<file path="src/rtl/pipe_regs.sv">
// pipe_regs: F/D/E pipeline registers with stall/bubble control and synchronous active-low reset.
// Define PIPE_REGS_PERF_CNT_EN to add saturating stall_cnt/bubble_cnt performance counters.
module pipe_regs #(
  parameter logic [3:0] NOP_ICODE = 4'h1,
  parameter logic [3:0] RNONE     = 4'hF,
  parameter logic [3:0] SAOK      = 4'h1
) (
  input  logic        clk,
  input  logic        rst_n,
  input  logic        F_stall,
  input  logic        D_stall,
  input  logic        D_bubble,
  input  logic        E_bubble,
  input  logic [63:0] f_predPC,
  input  logic [3:0]  f_stat,
  input  logic [3:0]  f_icode,
  input  logic [3:0]  f_ifun,
  input  logic [3:0]  f_rA,
  input  logic [3:0]  f_rB,
  input  logic [63:0] f_valC,
  input  logic [63:0] f_valP,
  input  logic [3:0]  d_stat,
  input  logic [3:0]  d_icode,
  input  logic [3:0]  d_ifun,
  input  logic [3:0]  d_dstE,
  input  logic [3:0]  d_dstM,
  input  logic [3:0]  d_srcA,
  input  logic [3:0]  d_srcB,
  input  logic [63:0] d_valC,
  input  logic [63:0] d_valA,
  input  logic [63:0] d_valB,
  output logic [63:0] F_predPC,
  output logic [3:0]  D_stat,
  output logic [3:0]  D_icode,
  output logic [3:0]  D_ifun,
  output logic [3:0]  D_rA,
  output logic [3:0]  D_rB,
  output logic [63:0] D_valC,
  output logic [63:0] D_valP,
  output logic [3:0]  E_stat,
  output logic [3:0]  E_icode,
  output logic [3:0]  E_ifun,
  output logic [3:0]  E_dstE,
  output logic [3:0]  E_dstM,
  output logic [3:0]  E_srcA,
  output logic [3:0]  E_srcB,
  output logic [63:0] E_valC,
  output logic [63:0] E_valA,
  output logic [63:0] E_valB
`ifdef PIPE_REGS_PERF_CNT_EN
  ,
  output logic [31:0] stall_cnt,
  output logic [31:0] bubble_cnt
`endif
);
  typedef struct packed {
    logic [3:0]  stat;
    logic [3:0]  icode;
    logic [3:0]  ifun;
    logic [3:0]  ra;
    logic [3:0]  rb;
    logic [63:0] valc;
    logic [63:0] valp;
  } d_reg_t;
  typedef struct packed {
    logic [3:0]  stat;
    logic [3:0]  icode;
    logic [3:0]  ifun;
    logic [3:0]  dste;
    logic [3:0]  dstm;
    logic [3:0]  srca;
    logic [3:0]  srcb;
    logic [63:0] valc;
    logic [63:0] vala;
    logic [63:0] valb;
  } e_reg_t;
  localparam d_reg_t D_BUB = '{stat: SAOK, icode: NOP_ICODE, ifun: 4'h0, ra: RNONE, rb: RNONE,
                               valc: 64'd0, valp: 64'd0};
  localparam e_reg_t E_BUB = '{stat: SAOK, icode: NOP_ICODE, ifun: 4'h0, dste: RNONE, dstm: RNONE,
                               srca: RNONE, srcb: RNONE, valc: 64'd0, vala: 64'd0, valb: 64'd0};
  logic [63:0] f_pc_d, f_pc_q;
  d_reg_t      d_reg_d, d_reg_q, f_in;
  e_reg_t      e_reg_d, e_reg_q, d_in;
  always_comb begin
    f_in    = '{stat: f_stat, icode: f_icode, ifun: f_ifun, ra: f_rA, rb: f_rB,
                valc: f_valC, valp: f_valP};
    d_in    = '{stat: d_stat, icode: d_icode, ifun: d_ifun, dste: d_dstE, dstm: d_dstM,
                srca: d_srcA, srcb: d_srcB, valc: d_valC, vala: d_valA, valb: d_valB};
    f_pc_d  = F_stall ? f_pc_q : f_predPC;
    // a stall wins over a simultaneous bubble request on D
    d_reg_d = D_stall ? d_reg_q : (D_bubble ? D_BUB : f_in);
    e_reg_d = E_bubble ? E_BUB : d_in;
  end
  always_ff @(posedge clk) begin
    if (!rst_n) begin
      f_pc_q  <= 64'd0;
      d_reg_q <= D_BUB;
      e_reg_q <= E_BUB;
    end else begin
      f_pc_q  <= f_pc_d;
      d_reg_q <= d_reg_d;
      e_reg_q <= e_reg_d;
    end
  end
  assign F_predPC = f_pc_q;
  assign D_stat   = d_reg_q.stat;
  assign D_icode  = d_reg_q.icode;
  assign D_ifun   = d_reg_q.ifun;
  assign D_rA     = d_reg_q.ra;
  assign D_rB     = d_reg_q.rb;
  assign D_valC   = d_reg_q.valc;
  assign D_valP   = d_reg_q.valp;
  assign E_stat   = e_reg_q.stat;
  assign E_icode  = e_reg_q.icode;
  assign E_ifun   = e_reg_q.ifun;
  assign E_dstE   = e_reg_q.dste;
  assign E_dstM   = e_reg_q.dstm;
  assign E_srcA   = e_reg_q.srca;
  assign E_srcB   = e_reg_q.srcb;
  assign E_valC   = e_reg_q.valc;
  assign E_valA   = e_reg_q.vala;
  assign E_valB   = e_reg_q.valb;
`ifdef PIPE_REGS_PERF_CNT_EN
  logic [31:0] stall_cnt_d, stall_cnt_q, bubble_cnt_d, bubble_cnt_q;
  logic        bubble_ev;
  always_comb begin
    // a D bubble overridden by a stall is not a bubble; double bubbles count once
    bubble_ev    = (D_bubble & ~D_stall) | E_bubble;
    stall_cnt_d  = (D_stall && stall_cnt_q != '1) ? stall_cnt_q + 32'd1 : stall_cnt_q;
    bubble_cnt_d = (bubble_ev && bubble_cnt_q != '1) ? bubble_cnt_q + 32'd1 : bubble_cnt_q;
  end
  always_ff @(posedge clk) begin
    if (!rst_n) begin
      stall_cnt_q  <= 32'd0;
      bubble_cnt_q <= 32'd0;
    end else begin
      stall_cnt_q  <= stall_cnt_d;
      bubble_cnt_q <= bubble_cnt_d;
    end
  end
  assign stall_cnt  = stall_cnt_q;
  assign bubble_cnt = bubble_cnt_q;
`endif
endmodule

</file>
<file path="config.mk">
export PLATFORM = ihp-sg13g2
export DESIGN_NAME = pipe_regs
export DESIGN_NICKNAME = d
export VERILOG_FILES = /design/src/rtl/pipe_regs.sv
export SDC_FILE = /design/constraint.sdc
export NUM_CORES = 1
export LEC_CHECK = 0
export BUFFER_PORTS_ARGS = -buffer_cell sg13g2_buf_4
export CORE_AREA = 18 18 318 321
export CTS_BUF_LIST = sg13g2_buf_4 sg13g2_buf_8 sg13g2_buf_16
export DETAILED_ROUTE_END_ITERATION = 10
export DIE_AREA = 0 0 336 339
export SYNTH_ARGS = -nofsm -noshare
export SYNTH_HDL_FRONTEND = slang
export SYNTH_SLANG_ARGS = --single-unit
</file>
<file path="constraint.sdc">
create_clock -name clk -period 0.8 [get_ports clk]
set_input_delay 0.12 -clock clk [delete_from_list [all_inputs] [get_ports clk]]
set_output_delay 0.12 -clock clk [all_outputs]
set_load 0.02 [all_outputs]
</file>
* Word-level counts from Yosys, hierarchy flattened
Cells that the tools add are included.
** Word-level totals
- Register bits :: 432
- Input port bits :: 438
- Output and inout bits :: 432
- Word-level logic and storage cells :: 21
** Cells by class
- Muxes and demuxes :: 1
- Bitwise logic cells :: 1
- Reduce and logical (&&, ||, !) cells :: 1
** Operators with widths (number)
- $mux W148 :: 1
- $reduce_or A2 Y1 :: 1
- $not A1 Y1 :: 1

* Logic depth before layout (Yosys ltp)
Gate-level depths: netlist of the first run.
- Depth in word-level cells :: 2
- Gate-level depth with buffers :: 6
- Mapped depth without buffers :: 2

* Worst setup path after synthesis of the first run
No wires, ideal clock.
- Path kind :: input port to flip-flop
- Start :: in D_stall
- End :: reg d_reg_q (netlist bit D_valC[39])
- Library setup time :: 127 ps
- Arrival time :: 610 ps
- Required time :: 673 ps
- Path slack :: 63 ps
- Cell stages on the path :: 6
- Buffers on the path :: 4
- Cell sequence :: buf_8 > or2_1 > buf_4 > buf_8 > buf_8 > o21ai_1
** RTL lines
- start, declared :: line 11 : input logic D_stall,
- end signal, assigned :: line 101 : d_reg_q <= d_reg_d;
- end, declared :: line 82 : d_reg_t d_reg_d, d_reg_q, f_in;

* Final worst setup path of the first run
- Start :: reg d_reg_q (netlist bit D_valC[3])
- End :: out D_valC[3]
** RTL lines
- end, declared :: line 38 : output logic [63:0] D_valC,
No word-level cell between the ends.

==> results of run 1 <==
sequential cells by signal, indices dropped and copies added, names as in the netlist, 64 cells and up:
signal    count
D_valC       64
D_valP       64
E_valA       64
E_valB       64
E_valC       64
F_predPC     64
report_power, final:
part	switching, W	total [W]	internal [W]
combinational	0.00253	0.00642	0.00389
clock	0.00649	0.0183	0.0118
sequential	0.000333	0.0305	0.0302
path summary, 6_finish.rpt:
check / start / to / slack [ns]
min reg2reg: D_valP[53] / D_valP[53] / 0.29
min: f_valP[45] / D_valP[45] / 0.06
max: D_valC[3] / D_valC[3] / 0.06
max reg2reg: F_predPC[22] / F_predPC[22] / 0.22
per-stage QoR:
stage / instances / power [W] / TNS [ns]
floorplan: 1765 / 0.0324 / 0
global placement: 2728 / 0.0354 / -23.00
detailed placement: 2729 / 0.0354 / -29.36
CTS: 3154 / 0.0548 / 0
global route: 3158 / 0.0565 / -0.222
finish: 3158 / 0.0552 / 0
layout make-up:
class | instances | area (um^2)
Clock buffer | 65 | 2950
Fill cell | 3959 | 32100
Multi-Input combinational cell | 795 | 7550
Sequential cell | 432 | 21300
Tie cell | 432 | 3140
Timing Repair Buffer | 1434 | 22400
layout by cell type (no fill, tap or decap), drive strengths merged:
master       synthesis  routed
and2               266     266
nand2b              20      20
tiehi                1     432
dfrbpq             432     432
nand2              137     137
nand3              138     138
mux2                64      64
nor3                10      10
buf                106    1137
or2                  1       1
o21ai              148     148
dlygate4sd3          0     362
nor2b               11      11
kinds of logic after synthesis:
logic type	after synthesis	share of synthesized area
AND/OR/NAND/NOR	583	0.166
buffers and inverters	106	0.0547
flip-flops	432	0.697
multiplexers	64	0.0382
other	1	0.000239
AO/OA/AOI/OAI	148	0.0442
repair_timing:
action                                  4_1_cts  5_1_grt
endpoints found under the setup margin       17      126
setup buffers                                 0        2
hold endpoints to repair                    360        2
resized for setup                            23      186
hold buffers                                360        2
cloned                                        0        0
routing by layer:
metal | GRT usage | wire, um
Metal2 | 0.301 | 60200
Metal4 | 0.00950 | 3720
Metal3 | 0.178 | 45000
Metal5 | 0 | 20
==> qor.txt, run 1 <==
starting density of the core: 0.340
total global routing track utilization: 0.119
headroom to the max-slew limit: 0.928
crit path time final: 0.737 ns
first-pass iteration count of the detailed router: 5
total clock buffers created by CTS: 63
Clock Path Buffers: 3
count of warnings emitted by yosys: 1
number of design rule violations left after detail routing: 0
top cells by area in the synthesized netlist: sg13g2_dfrbpq_1, sg13g2_and2_1, sg13g2_o21ai_1, sg13g2_nand3_1, sg13g2_mux2_1
critical path fanouts, max: 2
delay of the slowest critical-path stage: 0.21 ns
placed standard-cell area: 47,200 um^2
final HPWL from detailed placement: 83.3 mm
endpoint type of the worst setup path: output port
fraction of the core area covered by cells at the end of the flow: 0.641
leading cell types by count after synthesis: sg13g2_dfrbpq_1, sg13g2_and2_1, sg13g2_o21ai_1
share of Yosys cell area claimed by the top area cell type: 0.697
Critical path buffers and inverters: 1
netlist area before placement: 30,400 um^2
clock latency of the later-clocked register in the worst-skew pair: 0.29 ns
average routed wire per standard cell: 34.5 um
CORE AREA: 89,400 um^2
Crit path depth: 1
Total Die Area: 114,000 um^2
number of placed I/O pins: 870
CTS root buffer: sg13g2_buf_16
worst setup skew after layout: 0 ns
share of cells above drive strength 1: 0.358
most common cell in the synthesized netlist: sg13g2_dfrbpq_1
classification of the worst setup path: reg -> out
# setup viols final: 0
pin count of the biggest net entering global routing: 9
result of the run: finished clean
tap cell count: 0
count of clock tree sinks: 432
Iter 0 DRT Violations: 911
worst slew pin tran: 0.180 ns
Port Buf Inserts: 869
DP Worst Slack: -0.210 ns
primary flip-flop cell chosen by synthesis mapping: sg13g2_dfrbpq_1
row cnt: 79
layout-stage area growth over the synthesis result: 88.8%
CP Launch Type: register
sequential area share after synthesis: 0.697
total overflow reported by the global router: 0
cell at the slowest stage of the critical path: sg13g2_dfrbpq_1
vias in the first global route: 16.6k
post-synthesis instance total: 1,334
instance count along the most critical hold path: 3
Max Freq: 1360 MHz
total non-filler cell area in the finished layout: 57,400 um^2
IR drop worst, VDD: 23.3 mV
clock tree from TritonCTS: built
pins over their fanout limit: 0
first-pass GRT wire length: 149 mm
vertical extent of the die: 339 um
max-cap viol count: 0
Avg Synthesized Cell Area: 22.8 um^2
power density over cell area: 963 nW/um^2
synthesis-stage register bit count: 432
Ant. Diodes: 0
Layout Nets: 3,596
worst setup slack after layout: 0.0629 ns
kind of cell adding the most delay to the critical path: flip-flops
via count normalized by instance count: 5.02
count of distinct cell types in the synthesized netlist: 17
worst min-delay path category: in -> reg
final number of hold-violating endpoints: 0
Detail Route Antenna Nets: 0
largest area contributor in the synthesized netlist: sg13g2_dfrbpq_1
critical path required time: 0.68 ns
Horiz. Die Dim: 336 um
clock-pin slew on the worst setup and hold paths: 0.03 ns
count of vias placed by the detailed router: 15.9k
arrival time of the worst setup path: 0.62 ns
Final Routed Wirelength: 109 mm
post-route clock period utilization: 0.921
cell chain of the critical path: buf_4
antenna violations before repair: 0
length in cells of the worst reg-to-reg path: 3
htree depth: 3
weighted congestion reported at the end of routability-driven placement: 0.634
Worst Hold Margin: 0.0562 ns
static leakage: 2700 nW
number of max-slew violations in the final report: 0
(Power assumes the default switching activity.)
==> run 2: changes to the inputs <==
Settings changed: CORE_AREA 18 18 318 321 to 18 18 285 288, DIE_AREA 0 0 336 339 to 0 0 303 306, PLACE_DENSITY from default to 0.78.
==> qor.txt, run 2 (synthesized netlist as in run 1, its figures left out) <==
result of the run: finished, violations left
violated checks: negative setup slack
IR drop worst, VDD: 17.0 mV
clock tree from TritonCTS: built
crit path time final: 0.942 ns
first-pass iteration count of the detailed router: 5
count of clock tree sinks: 432
pin count of the biggest net entering global routing: 9
via count normalized by instance count: 6.33
headroom to the max-slew limit: 0.904
Port Buf Inserts: 869
final number of hold-violating endpoints: 0
worst min-delay path category: in -> reg
clock latency of the later-clocked register in the worst-skew pair: 0.36 ns
htree depth: 3
Worst Hold Margin: 0.0455 ns
CP Launch Type: primary input
row cnt: 71
CTS root buffer: sg13g2_buf_8
worst setup slack after layout: -0.142 ns
CORE AREA: 71,500 um^2
starting density of the core: 0.425
area of the multi-input gates: 7550 um^2
number of design rule violations left after detail routing: 0
reg2reg start: D_valC[53]
Ant. Diodes: 0
DR WL Metal3: 60.2 mm
WL Metal4: 22.1 mm
most frequent cells in the layout: sg13g2_buf_8, sg13g2_buf_4, sg13g2_tiehi, sg13g2_dfrbpq_2, sg13g2_dlygate4sd3_1
most repeated library cell on the critical path: sg13g2_buf_2
average routed wire per standard cell: 48.9 um
antenna violations before repair: 0
cell at the slowest stage of the critical path: sg13g2_buf_1
clock-pin slew on the worst setup and hold paths: 0.03 ns
Detail Route Antenna Nets: 0
static leakage: 1570 nW
final HPWL from detailed placement: 80.6 mm
number of max-slew violations in the final report: 0
number of placed I/O pins: 870
critical path fanouts, max: 8
non-filler instance count after layout: 3,341
worst setup skew after layout: 0 ns
worst slew pin tran: 0.241 ns
Total Die Area: 92,700 um^2
critical path required time: 0.99 ns
number of fill cells: 1,620
Layout Nets: 3,779
cell chain of the critical path: buf_4, buf_2, buf_8, buf_1, buf_2, nand3_1, o21ai_1
Max Used Layer: Metal5
Max Freq: 1060 MHz
max-cap viol count: 0
first-pass GRT wire length: 188 mm
placed cells: 2,726
Total Neg Setup Slack: -0.756 ns
share of cells above drive strength 1: 0.435
vertical extent of the die: 306 um
Reg area: 21,900 um^2
Iter 0 DRT Violations: 2,738
DP Worst Slack: -0.387 ns
Final Routed Wirelength: 163 mm
classification of the worst setup path: in -> reg
total clock buffers created by CTS: 63
Worst Hold Launch: f_predPC[31]
count of vias placed by the detailed router: 21.1k
endpoint type of the worst setup path: register
post-route clock period utilization: 1.18
Critical path buffers and inverters: 5
Horiz. Die Dim: 303 um
delay of the slowest critical-path stage: 0.19 ns
Total Power Consumption: 0.0570 W
Clock Path Buffers: 3
pins over their fanout limit: 0
vias in the first global route: 18.9k
timing startpoint of the critical path: rst_n
layout-stage area growth over the synthesis result: 104%
unrepaired setup endpoints after global routing: yes
sum of routed wire segments on Metal2: 80.5 mm
weighted congestion reported at the end of routability-driven placement: 0.650
leading cell type in the layout, fill and taps excluded: sg13g2_buf_8
total overflow reported by the global router: 0
power density over cell area: 919 nW/um^2
arrival time of the worst setup path: 1.13 ns
kind of cell adding the most delay to the critical path: buffers and inverters
total global routing track utilization: 0.188
# setup viols final: 21
tap cell count: 0
==> run 2: changes by cell type in the layout (fill, tap and decap cells not counted) <==
| cell | change |
|---|---|
| sg13g2_buf_1 | +142 |
| sg13g2_buf_16 | -5 |
| sg13g2_buf_2 | +16 |
| sg13g2_buf_4 | -297 |
| sg13g2_buf_8 | +288 |
| sg13g2_dfrbpq_1 | -323 |
| sg13g2_dfrbpq_2 | +323 |
| sg13g2_dlygate4sd3_1 | +39 |
==> run 2: worst reg2reg max path, delay by kind of cell (launching register included) <==
family	cells	stage delay, ns
AOI/OAI and AO/OA	1	0.10
DFF	1	0.21
and+or+nand+nor	1	0.15
buffers and inverters	2	0.16
==> run 2: worst paths after layout <==
check / slack [ns] / depth (start not counted) / end
worst max-delay path: -0.14 / 7 / D_valC[14]
worst min-delay path: 0.05 / 3 / F_predPC[31]
worst max register to register: 0.03 / 4 / D_valC[53]
worst min register to register: 0.31 / 2 / D_icode[3]
==> run 2: per-layer routing <==
layer | track usage | vias up
Metal3 | 0.250 | 2038
Metal1 | - | 8317
Metal4 | 0.0350 | 57
Metal5 | 0 | -
Metal2 | 0.498 | 10700
==> run 2: per-stage QoR <==
step / instance area [um^2] / util
after floorplan: 33500 / -
after global placement: 46900 / 0.656
after detailed placement: 47000 / 0.657
after CTS: 58900 / 0.824
after global routing: 62000 / 0.867
final: 62000 / 0.867
==> run 2: where the power goes <==
group / internal, W / switching [W]
Clock: 0.0109 / 0.00722
Sequential: 0.0304 / 0.000550
Combinational: 0.00458 / 0.00330
==> run 2: repair_timing <==
action                                 CTS  global route
resized for setup                      456           387
endpoints found under the hold margin  395             6
setup buffers                           15           135
setup endpoints to repair              248           442
cloned                                   0             0
hold buffers                           395             6
==> run 2: area by class of cell <==
class,count,area share
Tie cell,432,0.0506
Clock buffer,65,0.0444
Multi-Input combinational cell,795,0.122
Timing Repair Buffer,1617,0.430
Sequential cell,432,0.353
==> run 3: changes to the inputs <==
Settings changed: ABC_AREA from default to 1, CORE_AREA 18 18 285 288 to 18 18 289 292, DIE_AREA 0 0 303 306 to 0 0 307 310, PLACE_DENSITY 0.78 to 0.79.
==> qor.txt, run 3 <==
sequential area share after synthesis: 0.660
classification of the worst setup path: in -> reg
# setup viols final: 21
Reg area: 21,900 um^2
worst min-delay path category: in -> reg
result of the run: finished, violations left
most repeated library cell on the critical path: sg13g2_buf_1
total overflow reported by the global router: 0
placed cells: 2,792
Iter 0 DRT Violations: 2,857
share of cells above drive strength 1: 0.541
Port Buf Inserts: 869
worst setup slack after layout: -0.0631 ns
total global routing track utilization: 0.188
htree depth: 3
kind of cell adding the most delay to the critical path: buffers and inverters
DR WL Metal3: 62.8 mm
count of vias placed by the detailed router: 21.3k
Clock Path Buffers: 3
CP Launch Type: primary input
tap cell count: 0
clock tree from TritonCTS: built
antenna violations before repair: 1
worst setup skew after layout: 0 ns
clock-pin slew on the worst setup and hold paths: 0.03 ns
Final Routed Wirelength: 167 mm
first-pass GRT wire length: 193 mm
max-cap viol count: 0
count of distinct cell types in the synthesized netlist: 19
pin count of the biggest net entering global routing: 9
number of fill cells: 1,619
leading cell type in the layout, fill and taps excluded: sg13g2_buf_8
count of clock tree sinks: 432
arrival time of the worst setup path: 1.08 ns
share of Yosys cell area claimed by the top area cell type: 0.660
Total Power Consumption: 0.0577 W
clock latency of the later-clocked register in the worst-skew pair: 0.36 ns
area of the multi-input gates: 8330 um^2
Max Freq: 1160 MHz
sum of routed wire segments on Metal2: 80.0 mm
Total Die Area: 95,200 um^2
CTS root buffer: sg13g2_buf_8
delay of the slowest critical-path stage: 0.22 ns
vertical extent of the die: 310 um
post-route clock period utilization: 1.08
Switching Share: 0.198
weighted congestion reported at the end of routability-driven placement: 0.698
average routed wire per standard cell: 48.8 um
top cells by area in the synthesized netlist: sg13g2_dfrbpq_1, sg13g2_nor2b_2, sg13g2_a21oi_2, sg13g2_buf_16, sg13g2_nand2_1
Internal Pwr Total: 0.0462 W
netlist area before placement: 32,100 um^2
power density over cell area: 907 nW/um^2
cell chain of the critical path: buf_4, inv_4, nor2_2, inv_8, buf_8, buf_1, buf_1, nor2b_1
post-synthesis instance total: 1,399
CORE AREA: 73,700 um^2
via count normalized by instance count: 6.24
Horiz. Die Dim: 307 um
layout-stage area growth over the synthesis result: 98.5%
number of placed I/O pins: 870
final HPWL from detailed placement: 81.1 mm
synthesis-stage register bit count: 432
crit path time final: 0.863 ns
number of design rule violations left after detail routing: 0
cell at the slowest stage of the critical path: sg13g2_buf_1
Comb power frac: 0.146
violated checks: negative setup slack
first-pass iteration count of the detailed router: 5
Avg Synthesized Cell Area: 22.9 um^2
unrepaired setup endpoints after global routing: yes
row cnt: 72
most common cell in the synthesized netlist: sg13g2_dfrbpq_1
primary flip-flop cell chosen by synthesis mapping: sg13g2_dfrbpq_1
starting density of the core: 0.435
Detail Route Antenna Nets: 0
pins over their fanout limit: 0
IR drop worst, VDD: 19.1 mV
number of max-slew violations in the final report: 0
count of warnings emitted by yosys: 1
most frequent cells in the layout: sg13g2_buf_8, sg13g2_buf_4, sg13g2_tiehi, sg13g2_dlygate4sd3_1, sg13g2_dfrbpq_2
Reg power frac: 0.538
leading cell types by count after synthesis: sg13g2_dfrbpq_1, sg13g2_nand2_1, sg13g2_nor2b_2
headroom to the max-slew limit: 0.879
endpoint type of the worst setup path: register
critical path fanouts, max: 8
Clk pwr share: 0.317
switching power total: 0.0114 W
final number of hold-violating endpoints: 0
non-filler instance count after layout: 3,422
largest area contributor in the synthesized netlist: sg13g2_dfrbpq_1
WL Metal4: 23.4 mm
worst slew pin tran: 0.303 ns
Critical path buffers and inverters: 6
vias in the first global route: 19.2k
total clock buffers created by CTS: 63
static leakage: 1650 nW
critical path required time: 1.02 ns
Layout Nets: 3,859
==> run 3: cell types whose count changed in the layout (fill, tap and decap cells not counted), sizes merged, moves of 66 or more <==
cell and change:
nand3 -138, nor2b +191, and2 -266, nand2 +159
inv +66, o21ai -84, a21oi +202
==> run 3: final timing paths <==
kind | end | startpoint | slack [ns] | depth (start not counted)
worst max-delay path | E_valB[1] | rst_n | -0.06 | 8
worst min-delay path | F_predPC[6] | f_predPC[6] | 0.04 | 3
worst max register to register | D_stat[0] | D_stat[0] | -0.02 | 4
worst min register to register | F_predPC[63] | F_predPC[63] | 0.31 | 2
==> run 3: metrics by stage <==
step	hold WS [ns]	utilization	instance area (um^2)	TNS [ns]	setup WS [ns]
2_1_floorplan	0.210	-	35200	0	0.0587
3_3_place_gp	0.273	0.654	48200	-5.65	-0.0656
3_5_place_dp	0.274	0.655	48200	-23.95	-0.319
4_1_cts	0.00653	0.821	60500	-0.0200	-0.00615
5_1_grt	0.0198	0.863	63600	-7.26	-0.0798
6_report	0.0363	0.863	63600	-0.447	-0.0631
==> run 3: what timing repair did <==
action                     CTS  global route
gates cloned                 0             0
setup buffers                4           130
setup endpoints to repair  233           433
hold endpoints to repair   430             0
hold buffers               430             0
resized for setup          407           430
==> run 3: cell families after synthesis <==
| logic type | after synthesis | share of synthesized area |
|---|---|---|
| and+or+nand+nor | 538 | 0.168 |
| other | 1 | 0.000226 |
| buffers and inverters | 162 | 0.0796 |
| DFF | 432 | 0.660 |
| AOI/OAI and AO/OA | 266 | 0.0923 |
==> run 3: metal layers <==
metal	vias to the layer above	part of all wire	global-route usage
Metal2	10800	0.48	0.491
Metal5	-	0.0040	0.000758
Metal3	2067	0.38	0.253
Metal1	8397	-	-
Metal4	82	0.14	0.0329
==> run 3: final cells by class <==
cell class / instances / share of cell area
Timing Repair Buffer: 1622 / 0.426
Sequential cell: 432 / 0.344
Multi-Input combinational cell: 804 / 0.131
Tie cell: 432 / 0.0493
Clock buffer: 65 / 0.0433
Inverter: 66 / 0.00593
Antenna cell: 1 / 0.0000856
==> run 3: power groups by stage <==
stage	clock, W	sequential, W	combinational, W
4_1_cts	0.0172	0.0306	0.00699
2_1_floorplan	0	0.0311	0.00179
3_5_place_dp	0	0.0306	0.00508
6_report	0.0183	0.0310	0.00841
3_3_place_gp	0	0.0306	0.00501
5_1_grt	0.0187	0.0310	0.00864
==> run 3: worst register-to-register path, stage delays in order (launching register included) <==
cell	delay, ns
sg13g2_dfrbpq_2	0.20
sg13g2_buf_1	0.09
sg13g2_nand2b_1	0.14
sg13g2_nand2_1	0.11
sg13g2_nand2_1	0.14
